===== config.mk =====
export PLATFORM = asap7
export DESIGN_NAME = multicycle_controller
export DESIGN_NICKNAME = d
export VERILOG_FILES = /design/src/rtl/riscv_pkg.sv /design/src/rtl/mc_output_decode.sv /design/src/rtl/multicycle_controller.sv
export SDC_FILE = /design/constraint.sdc
export NUM_CORES = 1
export LEC_CHECK = 0
export BUFFER_PORTS_ARGS = -buffer_cell BUFx2_ASAP7_75t_R
export CORE_MARGIN = 1.5
export CORE_UTILIZATION = 49
export CORNER = TC
export DETAILED_ROUTE_END_ITERATION = 10
export GPL_TIMING_DRIVEN = 0
export PLACE_DENSITY = 0.8
export REMOVE_ABC_BUFFERS = 1
export SETUP_SLACK_MARGIN = 5.0
export SYNTH_ARGS = -nofsm -noshare
export SYNTH_HDL_FRONTEND = slang
export SYNTH_SLANG_ARGS = --single-unit
export TNS_END_PERCENT = 20

===== constraint.sdc =====
# times in ps, capacitances in fF
create_clock -name clk -period 310 [get_ports clk]
set_input_delay 62 -clock clk [delete_from_list [all_inputs] [get_ports clk]]
set_output_delay 62 -clock clk [all_outputs]
set_load 1 [all_outputs]

===== src/rtl/riscv_pkg.sv =====
// Shared RISC-V control constants: opcodes, funct3 values, ALU operations,
// datapath mux selects and the multicycle controller state encoding.
package riscv_pkg;

  localparam logic [6:0] OP_LOAD   = 7'b0000011;
  localparam logic [6:0] OP_STORE  = 7'b0100011;
  localparam logic [6:0] OP_R      = 7'b0110011;
  localparam logic [6:0] OP_I      = 7'b0010011;
  localparam logic [6:0] OP_BRANCH = 7'b1100011;
  localparam logic [6:0] OP_JAL    = 7'b1101111;
  localparam logic [6:0] OP_LUI    = 7'b0110111;

  localparam logic [2:0] F3_BNE = 3'b001;

  localparam logic [2:0] ALU_ADD     = 3'b000;
  localparam logic [2:0] ALU_SUB     = 3'b001;
  localparam logic [2:0] ALU_RTYPE   = 3'b010;
  localparam logic [2:0] ALU_CMP     = 3'b100;
  localparam logic [2:0] ALU_SPECIAL = 3'b111;

  localparam logic [1:0] SRCA_PC    = 2'b00;
  localparam logic [1:0] SRCA_OLDPC = 2'b01;
  localparam logic [1:0] SRCA_RS1   = 2'b10;

  localparam logic [1:0] SRCB_RS2  = 2'b00;
  localparam logic [1:0] SRCB_IMM  = 2'b01;
  localparam logic [1:0] SRCB_FOUR = 2'b10;

  localparam logic [1:0] RES_ALUOUT = 2'b00;
  localparam logic [1:0] RES_MEM    = 2'b01;
  localparam logic [1:0] RES_ALU    = 2'b10;

  localparam logic [1:0] IMM_I  = 2'b00;
  localparam logic [1:0] IMM_S  = 2'b01;
  localparam logic [1:0] IMM_B  = 2'b10;
  localparam logic [1:0] IMM_JU = 2'b11;

  localparam logic [3:0] S_FETCH    = 4'd0;
  localparam logic [3:0] S_DECODE   = 4'd1;
  localparam logic [3:0] S_MEMADR   = 4'd2;
  localparam logic [3:0] S_MEMREAD  = 4'd3;
  localparam logic [3:0] S_MEMWB    = 4'd4;
  localparam logic [3:0] S_MEMWRITE = 4'd5;
  localparam logic [3:0] S_EXEC_R   = 4'd6;
  localparam logic [3:0] S_EXEC_I   = 4'd7;
  localparam logic [3:0] S_ALUWB    = 4'd8;
  localparam logic [3:0] S_BRANCH   = 4'd9;
  localparam logic [3:0] S_JAL      = 4'd10;
  localparam logic [3:0] S_LUI      = 4'd11;
  localparam logic [3:0] S_TRAP     = 4'd12;
  // Never a real state; decodes to all-zero outputs.
  localparam logic [3:0] S_IDLE     = 4'd15;

  function automatic logic is_mem_op(input logic [6:0] opcode);
    return (opcode == OP_LOAD) || (opcode == OP_STORE);
  endfunction

endpackage


===== src/rtl/mc_output_decode.sv =====
// Per-state control output decode for the multicycle controller.
// Pure combinational function of state and funct3.
module mc_output_decode
  import riscv_pkg::*;
(
  input  logic [3:0] state,
  input  logic [2:0] funct3,
  output logic       mem_req,
  output logic       pc_write,
  output logic       branch,
  output logic       adr_src,
  output logic       ir_write,
  output logic       mem_write,
  output logic       reg_write,
  output logic [1:0] alu_src_a,
  output logic [1:0] alu_src_b,
  output logic [1:0] result_src,
  output logic [1:0] imm_src,
  output logic [2:0] alu_op
);

  always_comb begin
    // NOTE: every output gets a default first so no path through the case infers a latch.
    mem_req    = 1'b0;
    pc_write   = 1'b0;
    branch     = 1'b0;
    adr_src    = 1'b0;
    ir_write   = 1'b0;
    mem_write  = 1'b0;
    reg_write  = 1'b0;
    alu_src_a  = SRCA_PC;
    alu_src_b  = SRCB_RS2;
    result_src = RES_ALUOUT;
    imm_src    = IMM_I;
    alu_op     = ALU_ADD;
    case (state)
      S_FETCH: begin
        // pc_write/ir_write are qualified with mem_ready by the parent.
        mem_req    = 1'b1;
        pc_write   = 1'b1;
        ir_write   = 1'b1;
        alu_src_b  = SRCB_FOUR;
        result_src = RES_ALU;
      end
      S_DECODE: begin
        alu_src_a = SRCA_OLDPC;
        alu_src_b = SRCB_IMM;
        imm_src   = IMM_B;
      end
      S_MEMADR: begin
        alu_src_a = SRCA_RS1;
        alu_src_b = SRCB_IMM;
      end
      S_MEMREAD: begin
        mem_req = 1'b1;
        adr_src = 1'b1;
      end
      S_MEMWB: begin
        reg_write  = 1'b1;
        result_src = RES_MEM;
      end
      S_MEMWRITE: begin
        mem_req   = 1'b1;
        mem_write = 1'b1;
        adr_src   = 1'b1;
      end
      S_EXEC_R: begin
        alu_src_a = SRCA_RS1;
        alu_op    = ALU_RTYPE;
      end
      S_EXEC_I: begin
        alu_src_a = SRCA_RS1;
        alu_src_b = SRCB_IMM;
        alu_op    = ALU_SPECIAL;
      end
      S_ALUWB: reg_write = 1'b1;
      S_BRANCH: begin
        branch    = 1'b1;
        alu_src_a = SRCA_RS1;
        alu_op    = (funct3 == F3_BNE) ? ALU_CMP : ALU_SUB;
      end
      S_JAL: begin
        pc_write  = 1'b1;
        reg_write = 1'b1;
        alu_src_a = SRCA_OLDPC;
        alu_src_b = SRCB_FOUR;
        imm_src   = IMM_JU;
      end
      S_LUI: begin
        reg_write = 1'b1;
        imm_src   = IMM_JU;
        alu_src_a = SRCA_RS1;
        alu_src_b = SRCB_IMM;
      end
      default: ;
    endcase
  end

endmodule


===== src/rtl/multicycle_controller.sv =====
// Multicycle RISC-V control FSM: state register, next-state logic and the
// sticky illegal-opcode flag; output decode lives in mc_output_decode.
module multicycle_controller
  import riscv_pkg::*;
(
  input  logic       clk,
  input  logic       rst_n,
  input  logic [6:0] opcode,
  input  logic [2:0] funct3,
  input  logic       mem_ready,
  output logic       mem_req,
  output logic       PCWrite,
  output logic       Branch,
  output logic       AdrSrc,
  output logic       IRWrite,
  output logic       MemWrite,
  output logic       RegWrite,
  output logic [1:0] ALUSrcA,
  output logic [1:0] ALUSrcB,
  output logic [1:0] ResultSrc,
  output logic [1:0] ImmSrc,
  output logic [2:0] ALU_op,
  output logic       illegal
);

  logic [3:0] state;
  logic [3:0] next_state;
  logic [3:0] dec_state;
  logic       active;
  logic       illegal_q;
  logic       ready;
  logic       dec_pc_write;
  logic       dec_ir_write;
  logic [1:0] dec_imm_src;

  // The cycle after a reset edge is quiet: FETCH with every output held low.
  assign dec_state = active ? state : S_IDLE;
  assign ready     = mem_ready & mem_req;

  mc_output_decode u_decode (
    .state      (dec_state),
    .funct3     (funct3),
    .mem_req    (mem_req),
    .pc_write   (dec_pc_write),
    .branch     (Branch),
    .adr_src    (AdrSrc),
    .ir_write   (dec_ir_write),
    .mem_write  (MemWrite),
    .reg_write  (RegWrite),
    .alu_src_a  (ALUSrcA),
    .alu_src_b  (ALUSrcB),
    .result_src (ResultSrc),
    .imm_src    (dec_imm_src),
    .alu_op     (ALU_op)
  );

  assign PCWrite = dec_pc_write & ((dec_state != S_FETCH) | ready);
  assign IRWrite = dec_ir_write & ready;
  assign ImmSrc  = dec_imm_src
                 | {1'b0, (dec_state == S_MEMADR) && (opcode == OP_STORE)};
  assign illegal = illegal_q;

  always_comb begin
    next_state = state;
    case (state)
      S_FETCH:    if (ready) next_state = S_DECODE;
      S_DECODE: begin
        if (is_mem_op(opcode))        next_state = S_MEMADR;
        else if (opcode == OP_R)      next_state = S_EXEC_R;
        else if (opcode == OP_I)      next_state = S_EXEC_I;
        else if (opcode == OP_BRANCH) next_state = S_BRANCH;
        else if (opcode == OP_JAL)    next_state = S_JAL;
        else if (opcode == OP_LUI)    next_state = S_LUI;
        else                          next_state = S_TRAP;
      end
      S_MEMADR:   next_state = (opcode == OP_LOAD) ? S_MEMREAD : S_MEMWRITE;
      S_MEMREAD:  if (ready) next_state = S_MEMWB;
      S_MEMWRITE: if (ready) next_state = S_FETCH;
      S_EXEC_R,
      S_EXEC_I:   next_state = S_ALUWB;
      S_TRAP:     next_state = S_TRAP;
      default:    next_state = S_FETCH;
    endcase
  end

  always_ff @(posedge clk) begin
    // NOTE: state registers use non-blocking assignments so every flop samples pre-edge values.
    if (!rst_n) begin
      state     <= S_FETCH;
      active    <= 1'b0;
      illegal_q <= 1'b0;
    end else begin
      state     <= next_state;
      active    <= 1'b1;
      illegal_q <= illegal_q | (next_state == S_TRAP);
    end
  end

endmodule

==> results.toml, run 1 <==
[run_status]
outcome = "finished, violations left"
violations = "setup timing"

[logic_synthesis]
yosysMostFrequentCell = "INVx1"
synth-seq-cells = 6
synth_common_cells = "INVx1 (11), AND3x1 (10), AO21x1 (9)"
yosys_most_used_dff = "DFFHQNx1"
yosysTopAreaCellShare_pct = 16.7
syn_inst = 99
syn_avg_cell_area_um2 = 0.106
synth_top_area_cell = "DFFHQNx1"
synthArstFlopShare_pct = 0
yosysUniqueCellTypes = 27
seq_area_frac_synth_pct = 16.7
yosys-top-cells-area = "DFFHQNx1 (17%), AND3x1 (8.4%), AO21x1 (7.5%)"
synthesis.area_um2 = 10.5
yosys_warnings = 1

[route]
top_layer_used = "M5"
drtIter0Drc = 40
drc_errors = 0
drtAntennaViolNets = 0
wl_m2_um = 92
first_pass_iters = 4
viasPerCell = 6.58
dr_total_vias = 1151
wire_per_inst_um = 1.66
wl_m3_um = 151
wl_m4_um = 37
wl_um = 291

[timing]
hold_viol = 0
fin_ws_ps = -5.18
slew_violations = 0
fin_skew_ps = 1.77
max_freq_mhz = 3170
setup-violations-final = 2
tightest_slew_ps = 43.3
period_share_pct = 102
finalCriticalPeriod_ps = 315
rsz0062_at_grt = "true"
whs_ps = 36.9
maxSlewHeadroom_pct = 86.5

[power_and_ir_drop]
vdd_drop_max_uv = 2390
fin_total_pwr_mw = 0.0674
power_density_nw_per_um2 = 4500
p_leak_nw = 16.3

[floorplanning]
die_x_um = 7.62
ioPinCount = 32
coreArea_um2 = 19.8
start_util_pct = 52.7
die-area_um2 = 58.0
rows = 16
die-height_um = 7.62

[placement]
gp_congestion = 0.537
placed_area_um2 = 13.1
port_buffers = 31
post-place-cells = 156
dpl.hpwl_um = 216

[setup_path]
endpoint = "ALUSrcB[0]"
cp_max_fo = 3
r2r_end = "illegal"
rr_worst_depth = 5
arrival_ps = 253
critPathRequiredTime_ps = 248
r2r_setup_slack_ps = 49
worstSetupPathType = "flip-flop to output pin"
start_kind = "flip-flop"
startpoint = "state[0]"
r2r_start = "state[1]"
critPathCaptureType = "output pin"

[final_layout]
antennaDiodeCount = 0
final_util_pct = 75.5
drive_above_1_share_pct = 55.2
layout.nets = 158
final_area_um2 = 15.0
final_cells = 175
nFillCells = 137
areaGrowthSynthToFinish_pct = 43.2

[global_route]
grt_pass1_vias = 1029
grt_pass1_wl_um = 459
grt_overflow = 0
groute.usage.overall_pct = 5.84
grt_max_degree = 15

[clock_network]
holdBufCountCts = 0
numCtsBuffers = 3
root_buffer = "BUFx2"
h-tree-depth = 1
cts_tree = "built"
clk-insertion-delay-late_ps = 36
clock_sinks = 6
path_clk_slew_ps = 12
clk_path_buf_depth = 2

[flow_run]
maxCapViolations = 0

[min_path]
min_path_type = "primary input to flip-flop"
-- kinds of logic (layout without fill, tap and decap cells) --
kind of cell	Yosys count	count (layout)	synth area share [%]
AO/OA/AOI/OAI	24	24	25.0
AND/OR/NAND/NOR	48	48	43.0
buffers and inverters	18	62	10.7
XOR/XNOR	3	3	4.60
flip-flops	6	6	16.7
-- power breakdown --
group,internal (mW),leakage [nW],switching [mW]
logic,0.0131,14.5,0.0119
clock network,0.00978,0.205,0.00759
registers,0.0240,1.54,0.000924
total,0.0469,16.3,0.0204
-- routing by layer --
metal,vias up,track usage [%]
M1,457,-
M2,586,11.9
M3,94,12.6
M4,14,2.40
M5,0,1.22
M6,0,0
M7,-,0
-- cell usage in the layout, fill, tap and decap left out, types with 3 or more instances in the layout --
cell / instances
NAND2x1: 7
AND4x1: 5
AO33x2: 3
AND2x2: 6
AND5x1: 4
OR4x1: 3
BUFx3: 13
AND3x1: 10
OR3x1: 5
BUFx2: 35
DFFHQNx2: 4
INVx1: 7
AO21x1: 9
NOR2x1: 4
OA21x2: 5
-- area by class of cell --
type	count	area [um^2]	area share (%)
Inverter	12	0.671	4.48
Timing Repair Buffer	47	3.76	25.1
Tap cell	32	0.933	6.23
Clock buffer	3	0.219	1.46
Multi-Input combinational cell	75	7.58	50.6
Sequential cell	6	1.81	12.1
-- critical path, stage by stage (launching register included) --
cell and delay [ps]:
DFFHQNx2 65, BUFx6f 23, XNOR2x2 33, AND2x2 19, AO21x1 21, AO21x1 20
AND2x2 19, BUFx3 17
-- worst min-delay path by stage --
stage / start / to / slack, ps / cells past startpoint
final: rst_n / active / 37 / 1
after global routing: rst_n / active / 36 / 1
after global placement: illegal / illegal / 63 / 2
after detailed placement: illegal / illegal / 64 / 2
after CTS: rst_n / active / 37 / 1
after floorplan: rst_n / active / 51 / 0
-- metrics by stage --
step / setup TNS (ps) / setup WS [ps]
global route: -19.5 / -11.0
global placement: -12.8 / -8.66
CTS: -5.56 / -5.56
floorplan: 0 / 33.9
finish: -5.56 / -5.18
detailed placement: -13.9 / -9.37
-- state kept, by name, summed over array words and instances (netlist names) --
| register | flops |
|---|---|
| illegal | 1 |
| active | 1 |
| state | 4 |
-- repair_timing --
action                                  4_1_cts  5_1_grt
resized for setup                            11        0
hold endpoints to repair                      0        0
endpoints found under the setup margin       15       10
setup buffers                                 8        8
pin swaps                                     0        1
No activity file was read; power rests on OpenSTA's default activity.
==> run 2, diff against run 1 <==
Settings changed: MAX_ROUTING_LAYER set to M5.
==> run 2 against run 1 <==
Effect of this change: global-route usage rose by 1.7 points; die area did not move; critical endpoint unchanged; cell count did not move; total power barely moved; worst setup slack got worse by 0.057 ps; the flow still finishes with violations (setup timing); first-iteration DRC count fell by 28%; critical path type unchanged; largest cell class unchanged.
==> results.toml, run 2 (synthesized netlist as in run 1, its figures left out) <==
[floorplanning]
die-area_um2 = 58.0
rows = 16
die-height_um = 7.62
coreArea_um2 = 19.8
ioPinCount = 32
die_x_um = 7.62
start_util_pct = 52.7

[clock_network]
path_clk_slew_ps = 12
clock_sinks = 6
clk-insertion-delay-late_ps = 35
cts_tree = "built"
h-tree-depth = 1
numCtsBuffers = 3
clk_path_buf_depth = 2
root_buffer = "BUFx2"

[route]
drtAntennaViolNets = 0
first_pass_iters = 4
wl_um = 293
wire_per_inst_um = 1.67
viasPerCell = 6.62
dr_total_vias = 1159
wl_m2_um = 99
drc_errors = 0
wl_m4_um = 31
wl_m3_um = 151
drtIter0Drc = 29

[final_layout]
final_area_um2 = 15.0
final_cells = 175
largest_register_ffs = 4
final_common_cell = "BUFx2"
areaGrowthSynthToFinish_pct = 43.2
top_register = "state"
final_cell_mix = "BUFx2 (35), BUFx3 (13), AND3x1 (10)"
drive_above_1_share_pct = 55.2
antennaDiodeCount = 0
layout.nets = 158

[global_route]
groute.usage.overall_pct = 7.58
grt_overflow = 0
grt_pass1_wl_um = 458
grt_pass1_vias = 1033
grt_max_degree = 15

[placement]
post-place-cells = 156
gp_congestion = 0.607
dpl.hpwl_um = 216
port_buffers = 31
placed_area_um2 = 13.1

[run_status]
outcome = "finished, violations left"
violations = "setup timing"

[timing]
fin_ws_ps = -5.23
max_freq_mhz = 3170
tightest_slew_ps = 43.9
hold_viol = 0
fin_skew_ps = 1.67
slew_violations = 0
finalCriticalPeriod_ps = 315
period_share_pct = 102
setup-violations-final = 2
rsz0062_at_grt = "true"
maxSlewHeadroom_pct = 86.3

[setup_path]
start_kind = "flip-flop"
arrival_ps = 253
critPathRequiredTime_ps = 248
critPathCaptureType = "output pin"
cp_max_fo = 3
worstSetupPathType = "flip-flop to output pin"

[flow_run]
maxCapViolations = 0

[power_and_ir_drop]
p_int_mw = 0.0469
vdd_drop_max_uv = 2380
sequentialPowerShare_pct = 37.0
p_leak_nw = 16.3
swShare_pct = 30.3
p_switching_mw = 0.0204
p_clk_share_pct = 25.7
comb_power_share_pct = 37.3
power_density_nw_per_um2 = 4500

[min_path]
min_path_type = "primary input to flip-flop"
[run 2: power by group through the flow]
| stage | Sequential [mW] | Clock (mW) | Combinational [mW] |
|---|---|---|---|
| floorplan | 0.0260 | 0 | 0.0127 |
| global placement | 0.0263 | 0 | 0.0206 |
| detailed placement | 0.0263 | 0 | 0.0209 |
| CTS | 0.0251 | 0.0174 | 0.0237 |
| global route | 0.0249 | 0.0189 | 0.0263 |
| finish | 0.0250 | 0.0173 | 0.0251 |
[run 2: worst paths after layout]
path,startpoint,to,slack (ps),cells past startpoint
max,state[0],ALUSrcB[0],-5,7
min,rst_n,active,37,1
max reg2reg,state[1],illegal,48,5
min reg2reg,illegal,illegal,64,2
[run 2: critical path, cell delays in order, from the launching register on]
cell      delay (ps)
DFFHQNx2          66
BUFx6f            23
XNOR2x2           33
AND2x2            19
AO21x1            21
AO21x1            20
AND2x2            19
BUFx3             17
[run 2: final cells by class]
cell class | count | area (um^2)
multi-input cells | 75 | 7.58
fillers | 137 | 4.86
repair buffers | 47 | 3.76
flip-flops and latches | 6 | 1.81
well taps | 32 | 0.933
inverters | 12 | 0.671
clock buffers | 3 | 0.219
[run 2: timing repair]
item / 4_1_cts / 5_1_grt
cloned: 0 / 0
setup buffers: 8 / 8
gates resized for setup: 11 / 0
setup endpoints to repair: 15 / 10
hold buffers: 0 / 0
pin swaps: 0 / 1
[run 2: metrics by stage]
stage          hold slack, ps  worst slack (ps)  setup TNS (ps)  util, %  power, mW
2_1_floorplan            51.4              33.9               0        -     0.0388
3_3_place_gp             63.1             -8.71           -12.9     66.1     0.0470
3_5_place_dp             64.1             -9.42           -13.9     66.1     0.0472
4_1_cts                  37.0             -5.61           -5.61     72.1     0.0662
5_1_grt                  36.3             -11.0           -19.5     75.5     0.0701
6_report                 37.3             -5.23           -5.73     75.5     0.0674
[run 2: layer usage]
metal	up-vias	share of wire (%)	track usage (%)
M1	457	-	-
M2	585	34	12.4
M3	99	52	12.6
M4	18	11	1.83
M5	0	3.4	1.15
M6	0	0	-
M7	-	0	-
==> run 3, diff against run 2 <==
Settings changed: ABC_AREA set to 1, CORE_ASPECT_RATIO set to 1.4, CORE_UTILIZATION 49 to 25, PLACE_DENSITY 0.8 to not set.
==> run 3 against run 2 <==
Effect of this change: the run now ends clean; via count shrank 12%; global-route usage shrank 3.3 points; clock power is essentially flat; critical path depth shrank 1; largest power group unchanged; total power grew 9.3%; combinational power grew 24%; highest routed layer unchanged; final area grew 12%; clock-buffer cell count is the same.
==> results.toml, run 3 <==
[logic_synthesis]
synthAdderAreaFrac_pct = 0
yosys_most_used_dff = "DFFHQNx1"
yosysTopAreaCellShare_pct = 15.3
yosysMostFrequentCell = "NAND2x1"
seq_area_frac_synth_pct = 15.3
synthesis.area_um2 = 11.5
yosys-top-cells-area = "DFFHQNx1 (15%), NAND2x1 (14%), AOI21x1 (9.2%)"
synth_compound_gate_area_share_pct = 24.6
synth_top_area_cell = "DFFHQNx1"
synth_common_cells = "NAND2x1 (18), INVx1 (16), AND3x1 (11), AO21x1 (11)"
yosys_warnings = 1
syn_avg_cell_area_um2 = 0.101
synth_comb_area_leader = "simple AND/OR/NAND/NOR gates"
synth-xor-area-share_pct = 0
yosys.area_share.simple_pct = 48.6
synth-seq-cells = 6
yosysUniqueCellTypes = 23
syn_inst = 113
synthArstFlopShare_pct = 0

[timing]
hold_viol = 0
whs_ps = 35.7
tightest_slew_ps = 62.7
fin_skew_ps = 1.41
maxSlewHeadroom_pct = 80.4
max_freq_mhz = 3310
setup-violations-final = 0
finalCriticalPeriod_ps = 302
rsz0062_at_grt = "true"
tns_ps = 0
slew_violations = 0
period_share_pct = 97.5

[floorplanning]
ioPinCount = 32
die_x_um = 8.72
rows = 29
start_util_pct = 25.8
die-height_um = 11.0
coreArea_um2 = 44.4
die-area_um2 = 96.0

[global_route]
grt_pass1_wl_um = 425
grt_max_degree = 10
groute.usage.overall_pct = 4.29
grt_pass1_vias = 1037
grt_overflow = 0

[route]
drtAntennaViolNets = 0
wl_m3_um = 148
drc_errors = 0
wl_m2_um = 97
dr_total_vias = 1016
wl_um = 270
wl_m4_um = 17
viasPerCell = 4.75
drtIter0Drc = 2
wire_per_inst_um = 1.26
first_pass_iters = 2

[run_status]
outcome = "finished, final reports clean"

[final_layout]
final_common_cell = "BUFx2"
largest_register_ffs = 4
top_register = "state"
areaGrowthSynthToFinish_pct = 46.9
nFillCells = 275
antennaDiodeCount = 0
drive_above_1_share_pct = 45.5
layout.nets = 171
final_cells = 214
final_util_pct = 37.9
final_cell_mix = "BUFx2 (34), NAND2x1 (17), INVx1 (14)"

[placement]
gp_congestion = 0.522
dpl.hpwl_um = 227
port_buffers = 31
post-place-cells = 200

[power_and_ir_drop]
p_leak_nw = 17.2
vdd_drop_max_uv = 1550
power_density_nw_per_um2 = 4370
fin_total_pwr_mw = 0.0736

[setup_path]
critPathRequiredTime_ps = 248
start_kind = "flip-flop"
critPathCaptureType = "output pin"
worstSetupPathType = "flip-flop to output pin"
cp_max_fo = 5
arrival_ps = 240

[clock_network]
h-tree-depth = 1
clk-insertion-delay-late_ps = 35
numCtsBuffers = 3
cts_tree = "built"
holdBufCountCts = 0
clock_sinks = 6
path_clk_slew_ps = 12
root_buffer = "BUFx2"
clk_path_buf_depth = 2

[min_path]
min_path_type = "primary input to flip-flop"

[flow_run]
maxCapViolations = 0
run 3: changes by cell type in the layout (fill, tap and decap cells not counted), sizes merged, moves of 5 or more:
cell   previous run  this run
BUF              50        45
NOR2              4        11
NAND2             7        21
AND4              5         0
AOI21             1         9
INV              12        21
run 3: metal layers:
metal	vias to the layer above	share of wire (%)	global-route usage, %
M3	40	55	7.56
M2	515	36	6.18
M6	0	0	-
M7	-	0	-
M4	11	6.3	1.14
M1	450	-	-
M5	0	2.2	0.921
run 3: report_power, final:
| group | leakage (nW) | switching [mW] | internal [mW] | total (mW) |
|---|---|---|---|---|
| Sequential | 1.44 | 0.00101 | 0.0244 | 0.0254 |
| Clock | 0.205 | 0.00746 | 0.00978 | 0.0172 |
| Combinational | 15.6 | 0.0171 | 0.0138 | 0.0310 |
run 3: path summary, 6_finish.rpt:
kind                            startpoint    endpoint  slack (ps)  cells past startpoint
worst max-delay path              state[1]  ALUSrcA[1]           8                      6
worst min-delay path                 rst_n      active          36                      1
worst max register to register    state[1]    state[0]          66                      9
worst min register to register     illegal     illegal          65                      3
run 3: cell families (layout without fill, tap and decap cells):
family	after synthesis	after routing
AND/OR/NAND/NOR	57	57
AO/OA/AOI/OAI	27	27
buffers and inverters	23	66
flip-flops	6	6
run 3: cell type report:
class	count	area (um^2)	area share (%)
clock buffers	3	0.219	1.30
well taps	58	1.69	10.0
repair buffers	42	3.34	19.8
inverters	21	1.06	6.32
flip-flops and latches	6	1.78	10.6
multi-input cells	84	8.75	51.9
run 3: critical path, stage by stage (launching register included):
cell and delay, ps:
DFFHQNx2 68, BUFx3 26, NOR2x2 11, AND3x1 19, AO21x1 25, OR4x1 33, BUFx2 21
run 3: per-stage QoR:
| stage | cell area (um^2) | setup slack (ps) |
|---|---|---|
| after detailed placement | 15.1 | 9.81 |
| final | 16.8 | 7.85 |
| after global routing | 16.8 | 1.52 |
| after floorplan | 11.2 | 39.9 |
| after CTS | 16.2 | 4.39 |
| after global placement | 15.1 | 7.73 |
run 3: repair_timing:
action                     in CTS  in global routing
setup endpoints to repair       9                  2
setup buffers                   7                  4
pin swaps                       0                  2
gates resized for setup         7                  5
